$ cat src/rtl/instruction_fetch.sv
// Fetch stage: reads instruction words at the bank's PC over a req/ack handshake and
// queues {pc, word} pairs in a small prefetch FIFO for the decoder.
module instruction_fetch #(
  parameter int FIFO_DEPTH = 2
) (
  input  logic        clk,
  input  logic        rst_n,
  input  logic [31:0] pc_read,
  output logic        pc_increment,
  input  logic        flush,
  output logic        mem_req,
  output logic [31:0] mem_addr,
  input  logic        mem_ack,
  input  logic [31:0] mem_rdata,
  output logic        instr_valid,
  output logic [31:0] instr_out,
  output logic [31:0] instr_pc,
  input  logic        instr_ready
);

  localparam int PW = $clog2(FIFO_DEPTH);
  localparam int CW = PW + 1;
  localparam logic [CW-1:0] FULL_COUNT = CW'(FIFO_DEPTH);

  localparam logic [1:0] IDLE   = 2'd0;
  localparam logic [1:0] REQ    = 2'd1;
  localparam logic [1:0] SETTLE = 2'd2;
  localparam logic [1:0] DRAIN  = 2'd3;

  logic [1:0]    state_r;
  logic [1:0]    state_nxt_s;
  logic          mem_req_r;
  logic [31:0]   mem_addr_r;
  logic          pc_inc_r;
  logic [CW-1:0] count_r;
  logic [PW-1:0] wr_ptr_r;
  logic [PW-1:0] rd_ptr_r;
  logic [31:0]   data_mem_r [FIFO_DEPTH];
  logic [31:0]   pc_mem_r   [FIFO_DEPTH];

  logic issue_s;
  logic push_s;
  logic pop_s;
  logic pc_low_unused_s;

  // Issue is gated by occupancy sampled in IDLE, so a push can never find the FIFO full.
  assign issue_s = (state_r == IDLE) && !flush && (count_r < FULL_COUNT);
  assign push_s  = (state_r == REQ) && mem_ack && !flush;
  assign pop_s   = (count_r != '0) && instr_ready && !flush;
  assign pc_low_unused_s = ^pc_read[1:0];

  // Next-state logic for the fetch sequencer.
  always_comb begin
    state_nxt_s = state_r;
    case (state_r)
      IDLE: begin
        if (flush) begin
          state_nxt_s = SETTLE;
        end else if (issue_s) begin
          state_nxt_s = REQ;
        end else begin
          state_nxt_s = IDLE;
        end
      end
      REQ: begin
        if (mem_ack) begin
          state_nxt_s = SETTLE;
        end else if (flush) begin
          state_nxt_s = DRAIN;
        end else begin
          state_nxt_s = REQ;
        end
      end
      SETTLE: begin
        if (flush) begin
          state_nxt_s = SETTLE;
        end else begin
          state_nxt_s = IDLE;
        end
      end
      DRAIN: begin
        if (mem_ack) begin
          state_nxt_s = SETTLE;
        end else begin
          state_nxt_s = DRAIN;
        end
      end
      default: state_nxt_s = SETTLE;
    endcase
  end

  // Sequencer state and registered memory-side outputs.
  always_ff @(posedge clk or negedge rst_n) begin
    if (!rst_n) begin
      state_r    <= SETTLE;
      mem_req_r  <= 1'b0;
      mem_addr_r <= 32'h0000_0000;
      pc_inc_r   <= 1'b0;
    end else begin
      state_r   <= state_nxt_s;
      mem_req_r <= (state_nxt_s == REQ) || (state_nxt_s == DRAIN);
      if (issue_s) begin
        mem_addr_r <= {pc_read[31:2], 2'b00};
      end
      pc_inc_r <= push_s;
    end
  end

  // FIFO pointers and occupancy; flush wins over push/pop.
  always_ff @(posedge clk or negedge rst_n) begin
    if (!rst_n) begin
      wr_ptr_r <= '0;
      rd_ptr_r <= '0;
      count_r  <= '0;
    end else if (flush) begin
      wr_ptr_r <= '0;
      rd_ptr_r <= '0;
      count_r  <= '0;
    end else begin
      if (push_s) begin
        wr_ptr_r <= wr_ptr_r + PW'(1);
      end
      if (pop_s) begin
        rd_ptr_r <= rd_ptr_r + PW'(1);
      end
      if (push_s && !pop_s) begin
        count_r <= count_r + CW'(1);
      end else if (!push_s && pop_s) begin
        count_r <= count_r - CW'(1);
      end
    end
  end

  // FIFO storage of fetched words and their fetch addresses.
  always_ff @(posedge clk or negedge rst_n) begin
    if (!rst_n) begin
      for (int i = 0; i < FIFO_DEPTH; i++) begin
        data_mem_r[i] <= 32'h0000_0000;
        pc_mem_r[i]   <= 32'h0000_0000;
      end
    end else if (push_s) begin
      data_mem_r[wr_ptr_r] <= mem_rdata;
      pc_mem_r[wr_ptr_r]   <= mem_addr_r;
    end
  end

  // A PC rewrite in the same cycle must not also see an increment.
  assign pc_increment = pc_inc_r & ~flush;
  assign mem_req      = mem_req_r;
  assign mem_addr     = mem_addr_r;
  assign instr_valid  = (count_r != '0);
  assign instr_out    = data_mem_r[rd_ptr_r];
  assign instr_pc     = pc_mem_r[rd_ptr_r];

endmodule

$ cat config.mk
export PLATFORM = ihp-sg13g2
export DESIGN_NAME = instruction_fetch
export DESIGN_NICKNAME = d
export VERILOG_FILES = /design/src/rtl/instruction_fetch.sv
export SDC_FILE = /design/constraint.sdc
export NUM_CORES = 1
export LEC_CHECK = 0
export BUFFER_PORTS_ARGS = -buffer_cell sg13g2_buf_2
export CORE_UTILIZATION = 26
export CTS_BUF_LIST = sg13g2_buf_8
export DETAILED_ROUTE_END_ITERATION = 10
export GPL_ROUTABILITY_DRIVEN = 0
export PLACE_DENSITY = 0.44
export SLEW_MARGIN = 20
export SYNTH_ARGS = -nofsm -noshare
export SYNTH_HDL_FRONTEND = slang
export SYNTH_SLANG_ARGS = --single-unit
$ cat constraint.sdc
create_clock -name clk -period 1.4 [get_ports clk]
set_clock_uncertainty 0.05 [all_clocks]
set_input_delay 0.28 -clock clk [delete_from_list [all_inputs] [get_ports clk]]
set_output_delay 0.28 -clock clk [all_outputs]
set_load 0.02 [all_outputs]
$ cat ihp-sg13g2_excerpts/config.mk
# From ihp-sg13g2/config.mk (excerpt)
# A value set with ?= is a default, which the design's own settings replace.
export DONT_USE_CELLS += \
sg13g2_lgcp_1 \
sg13g2_sighold \
sg13g2_slgcp_1 \
sg13g2_dfrbp_2
export CORE_MARGIN ?= 17.5
export PLACE_DENSITY ?= 0.65
export MIN_ROUTING_LAYER    ?= Metal2
export MAX_ROUTING_LAYER    ?= Metal5
$ cat ihp-sg13g2_excerpts/tech.lef
# From ihp-sg13g2/lef/sg13g2_tech.lef (excerpt)
LAYER Metal2
  TYPE ROUTING ;
  DIRECTION VERTICAL ;
  PITCH 0.48 ;
  WIDTH 0.20 ;
END Metal2
LAYER Metal3
  TYPE ROUTING ;
  DIRECTION HORIZONTAL ;
  PITCH 0.42 ;
  WIDTH 0.20 ;
END Metal3
LAYER Metal4
  TYPE ROUTING ;
  DIRECTION VERTICAL ;
  PITCH 0.48 ;
  WIDTH 0.20 ;
END Metal4
LAYER Metal5
  TYPE ROUTING ;
  DIRECTION HORIZONTAL ;
  PITCH 0.42 ;
  WIDTH 0.20 ;
END Metal5
# From ihp-sg13g2/lef/sg13g2_stdcell.lef (excerpt)
SITE CoreSite
  CLASS CORE ;
  SIZE 0.48 BY 3.78 ;
END CoreSite
$ cat ihp-sg13g2_excerpts/setRC.tcl
# From ihp-sg13g2/setRC.tcl (excerpt)
# Resistance in kohm and capacitance in pF, per um of wire. Final timing uses extracted values instead.
set_layer_rc -layer Metal2 -resistance 2.53519E-03 -capacitance 1.69121E-04
set_layer_rc -layer Metal3 -resistance 1.54329E-03 -capacitance 1.82832E-04
set_layer_rc -layer Metal4 -resistance 6.31424E-04 -capacitance 1.66454E-04
set_layer_rc -layer Metal5 -resistance 6.84051E-04 -capacitance 8.57431E-05
set_wire_rc -signal -resistance 2.07259E-03 -capacitance 1.73072E-04
set_wire_rc -clock -resistance 2.48603E-03 -capacitance 1.44812E-04
$ cat ihp-sg13g2_excerpts/cells.lib
/* Excerpt of the cell library that the flow read, with its values unchanged. It holds, for a
   selection of cell families, the type with the most total area after synthesis (run 1). It also
   covers part of the worst setup path after synthesis (run 1). Delay tables are given for some arcs
   of that path, cut to the rows and columns near its slews and loads. Of an arc's conditions, only
   those that set its delay on the path are kept. Other cells, attributes and tables are omitted. */
/* ihp-sg13g2/lib/sg13g2_stdcell_typ_1p20V_25C.lib */
library (sg13g2_stdcell_typ_1p20V_25C) {
  delay_model : table_lookup;
  capacitive_load_unit (1,pf);
  leakage_power_unit : "1pW";
  time_unit : "1ns";
  voltage_unit : "1V";
  nom_temperature : 25;
  nom_voltage : 1.2;
  operating_conditions (sg13g2_stdcell_typ_1p20V_25C) {
    process : 1;
    temperature : 25;
    voltage : 1.2;
  }
  lu_table_template (TIMING_DELAY_7x7ds1) {
    variable_1 : input_net_transition;
    variable_2 : total_output_net_capacitance;
  }
  cell (sg13g2_a21oi_1) {
    area : 9.072;
    cell_leakage_power : 114.477;
    pin (Y) {
      direction : "output";
      function : "!((A1*A2)+B1)";
    }
    pin (A1) {
      direction : "input";
      capacitance : 0.00301392;
    }
    pin (A2) {
      direction : "input";
      capacitance : 0.00304949;
    }
    pin (B1) {
      direction : "input";
      capacitance : 0.00287829;
    }
  }
  cell (sg13g2_buf_16) {
    area : 45.36;
    cell_leakage_power : 1385.39;
    pin (X) {
      direction : "output";
      function : "A";
      timing () {
        related_pin : "A";
        timing_sense : positive_unate;
        timing_type : combinational;
        cell_rise (TIMING_DELAY_7x7ds1) {
          index_1 ("0.0186, 0.0966, 0.174");
          index_2 ("0.001, 0.3744");
          values ( \
            "0.0559696, 0.129942", \
            "0.09361, 0.168776", \
            "0.118026, 0.195208" \
          );
        }
      }
    }
    pin (A) {
      direction : "input";
      capacitance : 0.0170499;
    }
  }
  cell (sg13g2_buf_8) {
    area : 23.5872;
    pin (X) {
      direction : "output";
      function : "A";
      timing () {
        related_pin : "A";
        timing_sense : positive_unate;
        timing_type : combinational;
        cell_rise (TIMING_DELAY_7x7ds1) {
          index_1 ("0.0966, 0.174, 0.3294");
          index_2 ("0.001, 0.1872");
          values ( \
            "0.0936785, 0.167695", \
            "0.118276, 0.194256", \
            "0.153844, 0.234287" \
          );
        }
      }
    }
    pin (A) {
      direction : "input";
      capacitance : 0.00856578;
    }
  }
  cell (sg13g2_dfrbpq_1) {
    area : 48.9888;
    cell_leakage_power : 510.516;
    pin (Q) {
      direction : "output";
      function : "IQ";
      timing () {
        related_pin : "CLK";
        timing_sense : non_unate;
        timing_type : rising_edge;
        cell_rise (TIMING_DELAY_7x7ds1) {
          index_1 ("0.0186, 0.0966, 0.174");
          index_2 ("0.0234, 0.039, 0.0648");
          values ( \
            "0.221556, 0.264872, 0.336742", \
            "0.259702, 0.303134, 0.374646", \
            "0.28525, 0.328671, 0.400172" \
          );
        }
      }
    }
    pin (CLK) {
      direction : "input";
      capacitance : 0.00276968;
    }
    pin (D) {
      direction : "input";
      capacitance : 0.00141962;
    }
    pin (RESET_B) {
      direction : "input";
      capacitance : 0.00508666;
    }
    ff (IQ,IQN) {
      clear : "RESET_B'";
      clocked_on : "CLK";
      next_state : "D";
    }
  }
  cell (sg13g2_mux2_1) {
    area : 18.144;
    cell_leakage_power : 246.339;
    pin (X) {
      direction : "output";
      function : "(!S*A0)+(S*A1)";
      timing () {
        related_pin : "S";
        timing_sense : negative_unate;
        timing_type : combinational;
        when : "(A0 * !A1)";
        cell_fall (TIMING_DELAY_7x7ds1) {
          index_1 ("0.0186, 0.0966");
          index_2 ("0.001, 0.0234, 0.039");
          values ( \
            "0.138607, 0.204684, 0.240811", \
            "0.171992, 0.237997, 0.274246" \
          );
        }
      }
    }
    pin (A0) {
      direction : "input";
      capacitance : 0.00278055;
    }
    pin (A1) {
      direction : "input";
      capacitance : 0.00288461;
    }
    pin (S) {
      direction : "input";
      capacitance : 0.00505031;
    }
  }
  cell (sg13g2_nand3_1) {
    area : 9.072;
    pin (Y) {
      direction : "output";
      function : "!(A*B*C)";
      timing () {
        related_pin : "A";
        timing_sense : negative_unate;
        timing_type : combinational;
        cell_fall (TIMING_DELAY_7x7ds1) {
          index_1 ("0.0966, 0.174, 0.3294");
          index_2 ("0.001, 0.0234, 0.039");
          values ( \
            "0.0694206, 0.217081, 0.310674", \
            "0.0856332, 0.252329, 0.347774", \
            "0.108146, 0.311207, 0.416124" \
          );
        }
      }
    }
    pin (A) {
      direction : "input";
      capacitance : 0.00287977;
    }
    pin (B) {
      direction : "input";
      capacitance : 0.00300949;
    }
    pin (C) {
      direction : "input";
      capacitance : 0.00297917;
    }
  }
  cell (sg13g2_nor2_1) {
    area : 7.2576;
    cell_leakage_power : 82.9235;
    pin (Y) {
      direction : "output";
      function : "!(A+B)";
    }
    pin (A) {
      direction : "input";
      capacitance : 0.00304068;
    }
    pin (B) {
      direction : "input";
      capacitance : 0.00291906;
    }
  }
  cell (sg13g2_nor3_2) {
    area : 16.3296;
    pin (Y) {
      direction : "output";
      function : "!(A+B+C)";
      timing () {
        related_pin : "C";
        timing_sense : negative_unate;
        timing_type : combinational;
        cell_rise (TIMING_DELAY_7x7ds1) {
          index_1 ("0.0966, 0.174");
          index_2 ("0.001, 0.0468, 0.078");
          values ( \
            "0.0695274, 0.282839, 0.420789", \
            "0.0837911, 0.313448, 0.451341" \
          );
        }
      }
    }
    pin (A) {
      direction : "input";
      capacitance : 0.00575969;
    }
    pin (B) {
      direction : "input";
      capacitance : 0.0057518;
    }
    pin (C) {
      direction : "input";
      capacitance : 0.00557185;
    }
  }
}
=== The excerpt's cells in the synthesized netlist (run 1) ===
{| class="wikitable"
|+ Cells by type
! library cell !! number !! area (sq um)
|-
| dfrbpq_1 || 161 || 7887.2
|-
| mux2_1 || 213 || 3864.7
|-
| buf_16 || 12 || 544.3
|-
| buf_8 || 2 || 47.2
|-
| nor2_1 || 5 || 36.3
|-
| nor3_2 || 2 || 32.7
|-
| a21oi_1 || 3 || 27.2
|-
| nand3_1 || 1 || 9.1
|-
| other types (15) || 40 || 435.5
|-
| total || 439 || 12884.1
|}

=== Slew, load and delay along the worst setup path after synthesis (run 1) ===
OpenSTA, ideal clock, no wires.

* Kind: register -> register
* Launch clock arrival: 0.0000 ns

{| class="wikitable"
|+ Arc by arc
! library cell !! pins !! edge in and out !! slew at the input (ns) !! load capacitance (pF) !! cell delay (ns)
|-
| dfrbpq_1 || CLK -> Q || rise -> rise || 0.0000 || 0.0339 || 0.2416
|-
| nand3_1 || A -> Y || rise -> fall || 0.1451 || 0.0136 || 0.1697
|-
| nor3_2 || C -> Y || fall -> rise || 0.1495 || 0.0087 || 0.1171
|-
| buf_8 || A -> X || rise -> rise || 0.1088 || 0.1142 || 0.1428
|-
| buf_16 || A -> X || rise -> rise || 0.0714 || 0.0510 || 0.0914
|-
| mux2_1 || S -> X || rise -> fall || 0.0289 || 0.0014 || 0.1443
|}

* Arrival: 0.9067 ns
* Required time: 1.2278 ns
* Slack: 0.3210 ns

==> results.txt, run 1 <==
- The max-fanout violation count is 1.
* Top-area cell type share of the netlist area: between 60% and 70%
- Summed over all nets, the half-perimeter wirelength after detailed placement is a little under 20000 um.
- Among the stages of the critical path, the cell type that occurs most often is sg13g2_buf_8.
* Endpoint required time on the critical path: between 1000 and 1500 ps
- After clock tree synthesis, the clock-pin slew on the worst setup and hold paths is approximately 30 ps.
- Total congestion overflow after global routing: 0
* Count of endpoints failing hold in the final timing report: 0
- Counting the fill cells in the layout gives 3070.
- Destination of the critical timing path: instr_out[17]
- Setup violations remaining at the end of the flow were counted as 0.
* Yosys cell types: 23
- The tree built by TritonCTS fans out to 161 sinks.
- Once layout is complete, the utilization of the core stands at 32.9%.
* FMAX: approximately 750 MHz
- Initial antenna violation count: 0
- Buffers added on ports: 161
- Switch share: approximately a fifth
- Summed over all nets, wire length on Metal4 after detailed routing comes to 8 um.
* Reg-to-reg critical path endpoint: pc_mem_r[9]
* Num tapcells: 0
- In this run the vertical extent of the chip is 258 um.
- Inserted Diodes: 0
- Across all register-to-register paths, the minimum setup slack is between 100 and 150 ps.
- Via count of the first global-routing pass: about 5000
- For the pin with the worst max-slew slack, the measured transition is about 230 ps.
- Maximum clock path buffer count: 3
* RSZ-0062 raised after global routing: true
- The floorplan has 58 rows.
- Of the synthesized area, sequential elements account for 61.2%.
- Leakage power figure: 2.17 uW
* Comb power frac: approximately a fifth
* Area taken by multi-input logic gates: approximately 4200 um2
- The first global-routing pass estimated approximately 38000 um of wire.
- Switching power total: ~3300 uW
* Worst Reg2Reg Path Length in Cells: 5
- Launching instance or port of the critical path: rd_ptr_r
* R2R Path Start: state_r[0]
* Master cell of the clock root buffer: sg13g2_buf_8
- Detailed-route wire length: 25100 um
* Number of nets in the final layout: just under 800
* Largest cells by area after synthesis: sg13g2_dfrbpq_1 61%, sg13g2_mux2_1 30%, sg13g2_buf_16 4.2%, sg13g2_mux2_2 0.62%, sg13g2_buf_4 0.56%
- Dividing total power by cell area gives a power density of 954 nW/um2.
* Number of standard cells in the final layout excluding fillers: approximately 700
- H-tree lvl count: 5
* Syn Area/Cell: 29.3 um2
- The final route contains 4255 vias.
- The first detailed-routing pass took 4 iterations.
- Along the worst path, the maximum fanout reaches 8.
* TritonCTS clock tree: built
- Sequential cell fraction of total power: 54.4%
- For this run, the number of Yosys warnings is 1.
- The die is 258 um wide.
- Cells on Worst Hold Path: 2
- In this run the tightest slew margin relative to its limit is 90.6%.
* Peak VDD IR: between 0.01 and 0.015 V
- Number of max-capacitance violations reported: 0
- Ratio of routed vias to standard cells: between 6 and 7
- Of the cells placed in the final design, the portion with a size suffix greater than 1 is 38.2%.
- Kind of critical path: flip-flop to output pin
- Launching element type of the critical path: flip-flop
* Starting density of the core: 26.4%
- Critical Path Sink Type: output pin
- Relative to the synthesized area, the layout overhead comes to 24.4%.
* Number of CTS-inserted buffers: 49
- Entering global routing, the biggest net connects 17 pins.
* Critical-path cell list: buf_8 > buf_16 > buf_1 > mux2_1 > buf_8
- Post-route Metal2 wirelength: 12500 um
- The die covers around 66000 um2.
- Violations in the final reports: fanout limit
* DRC violation count after routing: 0
- Internal power comes to 12000 uW.
- Data arrives at the worst endpoint at 1000 ps.
- The number of hold buffers added after CTS was 0.
* Cell total after placement: between 600 and 700
* Number of ports placed on the die boundary: approximately 170
- Hold WC Path Type: input port to flip-flop
* CP peak stage delay: 190 ps
* Synthesized instance count: 439
* Combined area of all synthesized cells: approximately 13000 um2
* Antenna Violating Nets Remaining: 0
* Portion of total power attributed to the clock network: 25.8%
- Overall fraction of global-route tracks in use: 5.02%
- The worst path in the final design needs a cycle of 1330 ps, including I/O delays and setup.
- The largest total area in the synthesized netlist belongs to sg13g2_dfrbpq_1.
* Number of slew-limit violations in the final report: 0
- Wire per inst: 35.6 um
- The core region is 48700 um2.
- On the critical path, the stage with the largest delay is an instance of sg13g2_dfrbpq_2.
- The sequential cells in the finished layout cover a total of 7890 um2.
- Summed over all nets, wire length on Metal3 after detailed routing comes to between 10000 and 15000 um.
- Flip-flop and latch count after synthesis: 161
- Clock latency of the later-clocked register in the worst-skew pair: 300 ps
- Post-route clock period utilization: 95.2%
- The flow ran to the end, but the final reports show violations.
- DR iter-0 viols: 99
==> layer usage <==
metal,up-vias,track usage [%],part of all wire (%)
Metal5,-,0,0
Metal4,0,0,0.032
Metal3,4,9.23,50
Metal2,2021,11.0,50
Metal1,2230,-,-
==> cell families after synthesis <==
family	Yosys count	synth area share, %
buffers and inverters	35	6.11
DFF	161	61.2
muxes	217	30.6
xor gates and xnor gates	2	0.225
and+or+nand+nor	18	1.42
AOI/OAI and AO/OA	5	0.352
other	1	0.0563
==> critical path: cells and delay by family (launching register included) <==
family | cells | cell delay (ps)
buffers and inverters | 4 | 340
flip-flops | 1 | 190
multiplexers | 1 | 170
==> worst min path at each step <==
stage	slack (ps)	to	start
after global routing	90	mem_addr[21]	pc_read[21]
final	120	state_r[1]	flush
after global placement	260	pc_mem_r[58]	pc_mem_r[58]
after CTS	90	state_r[1]	flush
after floorplan	250	state_r[1]	state_r[1]
after detailed placement	260	data_mem_r[41]	data_mem_r[41]
==> power groups by stage <==
| stage | Sequential [uW] | Combinational, uW | Clock, uW |
|---|---|---|---|
| after global placement | 8320 | 2990 | 0 |
| after global routing | 8420 | 3280 | 4240 |
| after detailed placement | 8370 | 2990 | 0 |
| final | 8310 | 3030 | 3950 |
| after floorplan | 8340 | 1640 | 0 |
| after CTS | 8320 | 3040 | 4020 |
==> cells in the final DEF (no fill, tap or decap) <==
master | synthesis | layout
sg13g2_buf_4 | 5 | 8
sg13g2_xor2_1 | 1 | 1
sg13g2_nor3_2 | 2 | 2
sg13g2_or4_1 | 1 | 1
sg13g2_buf_8 | 2 | 73
sg13g2_buf_1 | 6 | 31
sg13g2_o21ai_1 | 2 | 2
sg13g2_tielo | 1 | 4
sg13g2_nor2b_1 | 3 | 3
sg13g2_nor2_1 | 5 | 5
sg13g2_and3_1 | 2 | 2
sg13g2_mux2_1 | 213 | 213
sg13g2_buf_16 | 12 | 5
sg13g2_a21oi_1 | 3 | 3
sg13g2_dfrbpq_1 | 161 | 160
sg13g2_dfrbpq_2 | 0 | 1
sg13g2_or2_1 | 1 | 1
sg13g2_mux2_2 | 4 | 4
sg13g2_nor4_1 | 1 | 1
sg13g2_inv_1 | 3 | 4
sg13g2_nand2b_1 | 2 | 2
sg13g2_buf_2 | 7 | 176
sg13g2_nand3_1 | 1 | 1
sg13g2_xnor2_1 | 1 | 1
==> synthesized netlist by cell type <==
master           count
sg13g2_buf_2         7
sg13g2_xor2_1        1
sg13g2_nor2b_1       3
sg13g2_inv_1         3
sg13g2_xnor2_1       1
sg13g2_nor2_1        5
sg13g2_buf_8         2
sg13g2_nor4_1        1
sg13g2_buf_4         5
sg13g2_nand2b_1      2
sg13g2_tielo         1
sg13g2_buf_1         6
sg13g2_mux2_2        4
sg13g2_or4_1         1
sg13g2_nand3_1       1
sg13g2_a21oi_1       3
sg13g2_buf_16       12
sg13g2_dfrbpq_1    161
sg13g2_and3_1        2
sg13g2_nor3_2        2
sg13g2_o21ai_1       2
sg13g2_mux2_1      213
sg13g2_or2_1         1
==> sequential cells by signal, indices dropped and copies added, names as in the netlist <==
register    cells
count_r         2
rd_ptr_r        1
wr_ptr_r        1
state_r         2
data_mem_r     64
pc_mem_r       60
pc_inc_r        1
mem_addr       30
==> repair_timing <==
item | in CTS | in global routing
setup buffers | 0 | 3
setup endpoints to repair | 50 | 40
resized for setup | 13 | 15
==> cell type report <==
class	instances	share of cell area, %
inverters	3	0.102
multi-input cells	242	26.2
clock buffers	49	7.21
tie cells	4	0.181
clock inverters	1	0.0340
repair buffers	244	17.0
flip-flops and latches	161	49.2
==> metrics by stage <==
| stage | cell area [um2] | setup TNS [ps] | power [uW] | setup WS, ps | hold WS (ps) |
|---|---|---|---|---|---|
| 6_report | 16000 | 0 | 15300 | 66.8 | 117 |
| 5_1_grt | 16000 | -212 | 15900 | -23.7 | 88.3 |
| 4_1_cts | 15900 | -148 | 15400 | -19.6 | 92.5 |
| 3_5_place_dp | 14600 | -32.9 | 11400 | -15.2 | 259 |
| 3_3_place_gp | 14600 | 0 | 11300 | 1.99 | 258 |
| 2_1_floorplan | 12900 | 0 | 9980 | 321 | 247 |
(Power assumes the default switching activity.)
==> run 2, diff against run 1 <==
- CORE_ASPECT_RATIO: default -> 0.6
- CORE_UTILIZATION: 26 -> 45
- PLACE_DENSITY: 0.44 -> 0.69
==> run 2 against run 1 <==
  * Die area decreased by 37%
  * Register-to-register slack about the same
  * Largest power group unchanged
  * Setup slack got worse by 23 ps
  * The run still ends with fanout limit unresolved
  * Worst hold slack got worse by 18 ps
  * Via count increased by 0.85%
  * Total power about the same
  * Critical path depth decreased by 1
  * Non-clock buffer count decreased by 1
==> results.txt, run 2 (synthesis results as in run 1) <==
- From left edge to right edge, the die measures ~250 um.
* Number of CTS-inserted buffers: 49
- Wire per inst: 34.1 um
- Number of max-fanout violations in the final report: 1
- Internal power comes to 12000 uW.
* Portion of total power attributed to the clock network: 25.7%
- Pin placement for this block handled 168 I/O pins.
* TritonCTS clock tree: built
- Once detail routing completed, the nets flagged for antenna violations numbered 0.
- Most frequent cells in the layout: 211 x sg13g2_mux2_1, 173 x sg13g2_buf_2, 160 x sg13g2_dfrbpq_1, 67 x sg13g2_buf_8, 38 x sg13g2_buf_1
- Summed over all layers, the global routing overflow is 0.
- The worst setup path is captured at an output pin.
- For this run, the top clock speed supported by timing is ~740 MHz.
- RSZ-0062 raised after global routing: true
* Setup slack after layout: roughly 44 ps
* Most common library cell in the layout ignoring fill and taps: sg13g2_mux2_1
- The die covers 42100 um2.
- Once detailed placement completed, the half-perimeter wirelength came to 18400 um.
* Count of endpoints failing setup in the final report: 0
- Final Hold Slack: approximately 100 ps
* Cells on Worst Hold Path: 2
- Ranked by flip-flop count, first place goes to data_mem_r.
- The first global-routing pass estimated 37200 um of wire.
- Hold WC Path Type: input port to flip-flop
- Initial antenna violation count: 0
- CTS saw 161 sinks.
- Ratio of routed vias to standard cells: 6.10
- The worst setup path is launched from a flip-flop.
- The worst hold path begins at mem_ack.
- The most critical setup path has its startpoint at rd_ptr_r.
- Num tapcells: 0
- Before antenna repair, the detailed router went through 4 iterations.
- Number of standard cells in the final layout excluding fillers: 703
- Maximum clock path buffer count: 3
* Clock input transition at the sequential cells of the worst setup and hold paths: 30 ps
* Max_slew headroom: approximately nine tenths
* Vertical die dimension: 166 um
- Number of max-capacitance violations reported: 0
* Peak VDD IR: 0.0157 V
* Post-route Metal2 wirelength: between 10000 and 15000 um
- Summed over all cells, the static leakage comes to between 0.8 and 0.9 uW.
- After detailed routing, the number of remaining DRC violations is 0.
- Endpoint required time on the critical path: 1070 ps
- Share of the core filled with cells in the final layout: 56.5%
- Cell type of the slowest stage on the worst timing path: sg13g2_dfrbpq_2
- STA puts the critical path data arrival time at 1030 ps.
- CP peak stage delay: 220 ps
- Comb power frac: 19.8%
- The final layout contains routed wiring with a total length of 24000 um.
- Number of slew-limit violations in the final report: 0
- The filler cells instantiated in the layout total 1397.
* Post-route minimum period: ~1400 ps
- Length of routed Metal4 wiring: 65 um
* Via count of the first global-routing pass: around 5000
* Buffers added on ports: 161
- Number of nets in the final layout: 773
- Violations in the final reports: fanout limit
- Total via count after detailed routing: 4291
- Kind of critical path: flip-flop to output pin
- H-tree lvl count: 5
* DR iter-0 viols: 124
- Inserted Diodes: 0
- The register with the most flip-flops in the layout has 64 of them.
* Critical-path maximum fanout: 5
- Worst slack, placed: approximately 12 ps
* Overall fraction of global-route tracks in use: 7.59%
- Once the floorplan was initialized, standard cells occupied 46.0% of the core.
- Detailed-routed wire length on Metal3: 11000 um
* R2R Setup Slk: 140 ps
- For this design, the CTS-stage hold fixing added 0 buffers.
* R2R Path Start: state_r[1]
* Clock latency of the later-clocked register in the worst-skew pair: 300 ps
* Hold EP: state_r[0]
- After layout, the worst path uses 96.9% of the clock period.
- Switch share: 21.3%
* Largest net degree at the start of global routing: 17
* Worst Reg2Reg Path Length in Cells: 5
- The hold violation total from the final report was 0.
- The run finished, with violations left.
- Number of cell rows: 34
- The analysis attributes to net switching a power of 3250 uW.
- Layout area overhead: 22.9%
- In this run the power density over the cells is around 960 nW/um2.
* Cell total after placement: about 650
- Most used cell, CP: sg13g2_buf_4
- In the final layout, the share of cells above drive strength 1 is 37.4%.
* Actual slew at the worst max-slew pin: 259 ps
- Sequential cell fraction of total power: 54.5%
* Critical-path cell list: buf_4 > buf_4 > mux2_1 > buf_2
- In this run the clock root is driven by a sg13g2_buf_8.
- Reg-to-reg critical path endpoint: pc_mem_r[52]
- After floorplanning, the core was sized to cover around 28000 um2.
==> run 2: cell count changes in the layout (fill, tap and decap cells not counted), sizes merged <==
cell and delta:
buf -1
==> run 2: stage by stage <==
step / power, uW / setup TNS, ps / area, um2
detailed placement: 11300 / 0 / 14400
global placement: 11200 / 0 / 14400
floorplan: 9980 / 0 / 12900
CTS: 15300 / 0 / 15600
global route: 15900 / -127 / 15800
finish: 15300 / 0 / 15800
==> run 2: how the worst max path moves through the flow <==
stage | end | slack (ps) | depth (start not counted)
2_1_floorplan | pc_mem_r[10] | 320 | 5
3_3_place_gp | data_mem_r[55] | 30 | 6
3_5_place_dp | pc_mem_r[53] | 10 | 6
4_1_cts | instr_out[1] | 3 | 4
5_1_grt | instr_out[2] | -30 | 4
6_report | instr_out[2] | 40 | 4
==> run 2: cell type report <==
class	instances	area, um2	share of cell area (%)
Timing Repair Buffer	243	2530	16.0
Sequential cell	161	7890	49.8
Tie cell	4	29.0	0.183
Clock inverter	1	5.44	0.0344
Inverter	3	16.3	0.103
Clock buffer	49	1160	7.30
Multi-Input combinational cell	242	4210	26.6
==> run 2: critical path, delay by kind of cell (launching register included) <==
kind / cells / cell delay [ps]
buffers and inverters: 3 / 350
DFF: 1 / 220
muxes: 1 / 170
==> run 2: repair_timing <==
action | 4_1_cts | 5_1_grt
setup endpoints to repair | 49 | 35
gates resized for setup | 13 | 21
setup buffers | 0 | 4
==> run 2: power by group through the flow <==
stage / clock network (uW) / registers, uW / logic [uW]
final: 3920 / 8320 / 3020
after floorplan: 0 / 8340 / 1640
after detailed placement: 0 / 8370 / 2940
after global routing: 4180 / 8430 / 3240
after CTS: 3970 / 8330 / 2970
after global placement: 0 / 8300 / 2910
==> run 2: per-layer routing <==
layer / GRT usage [%] / part of all wire [%] / vias up
Metal1: - / - / 2226
Metal2: 18.2 / 54 / 2051
Metal3: 12.7 / 46 / 14
Metal4: 0 / 0.27 / 0
Metal5: 0 / 0 / -
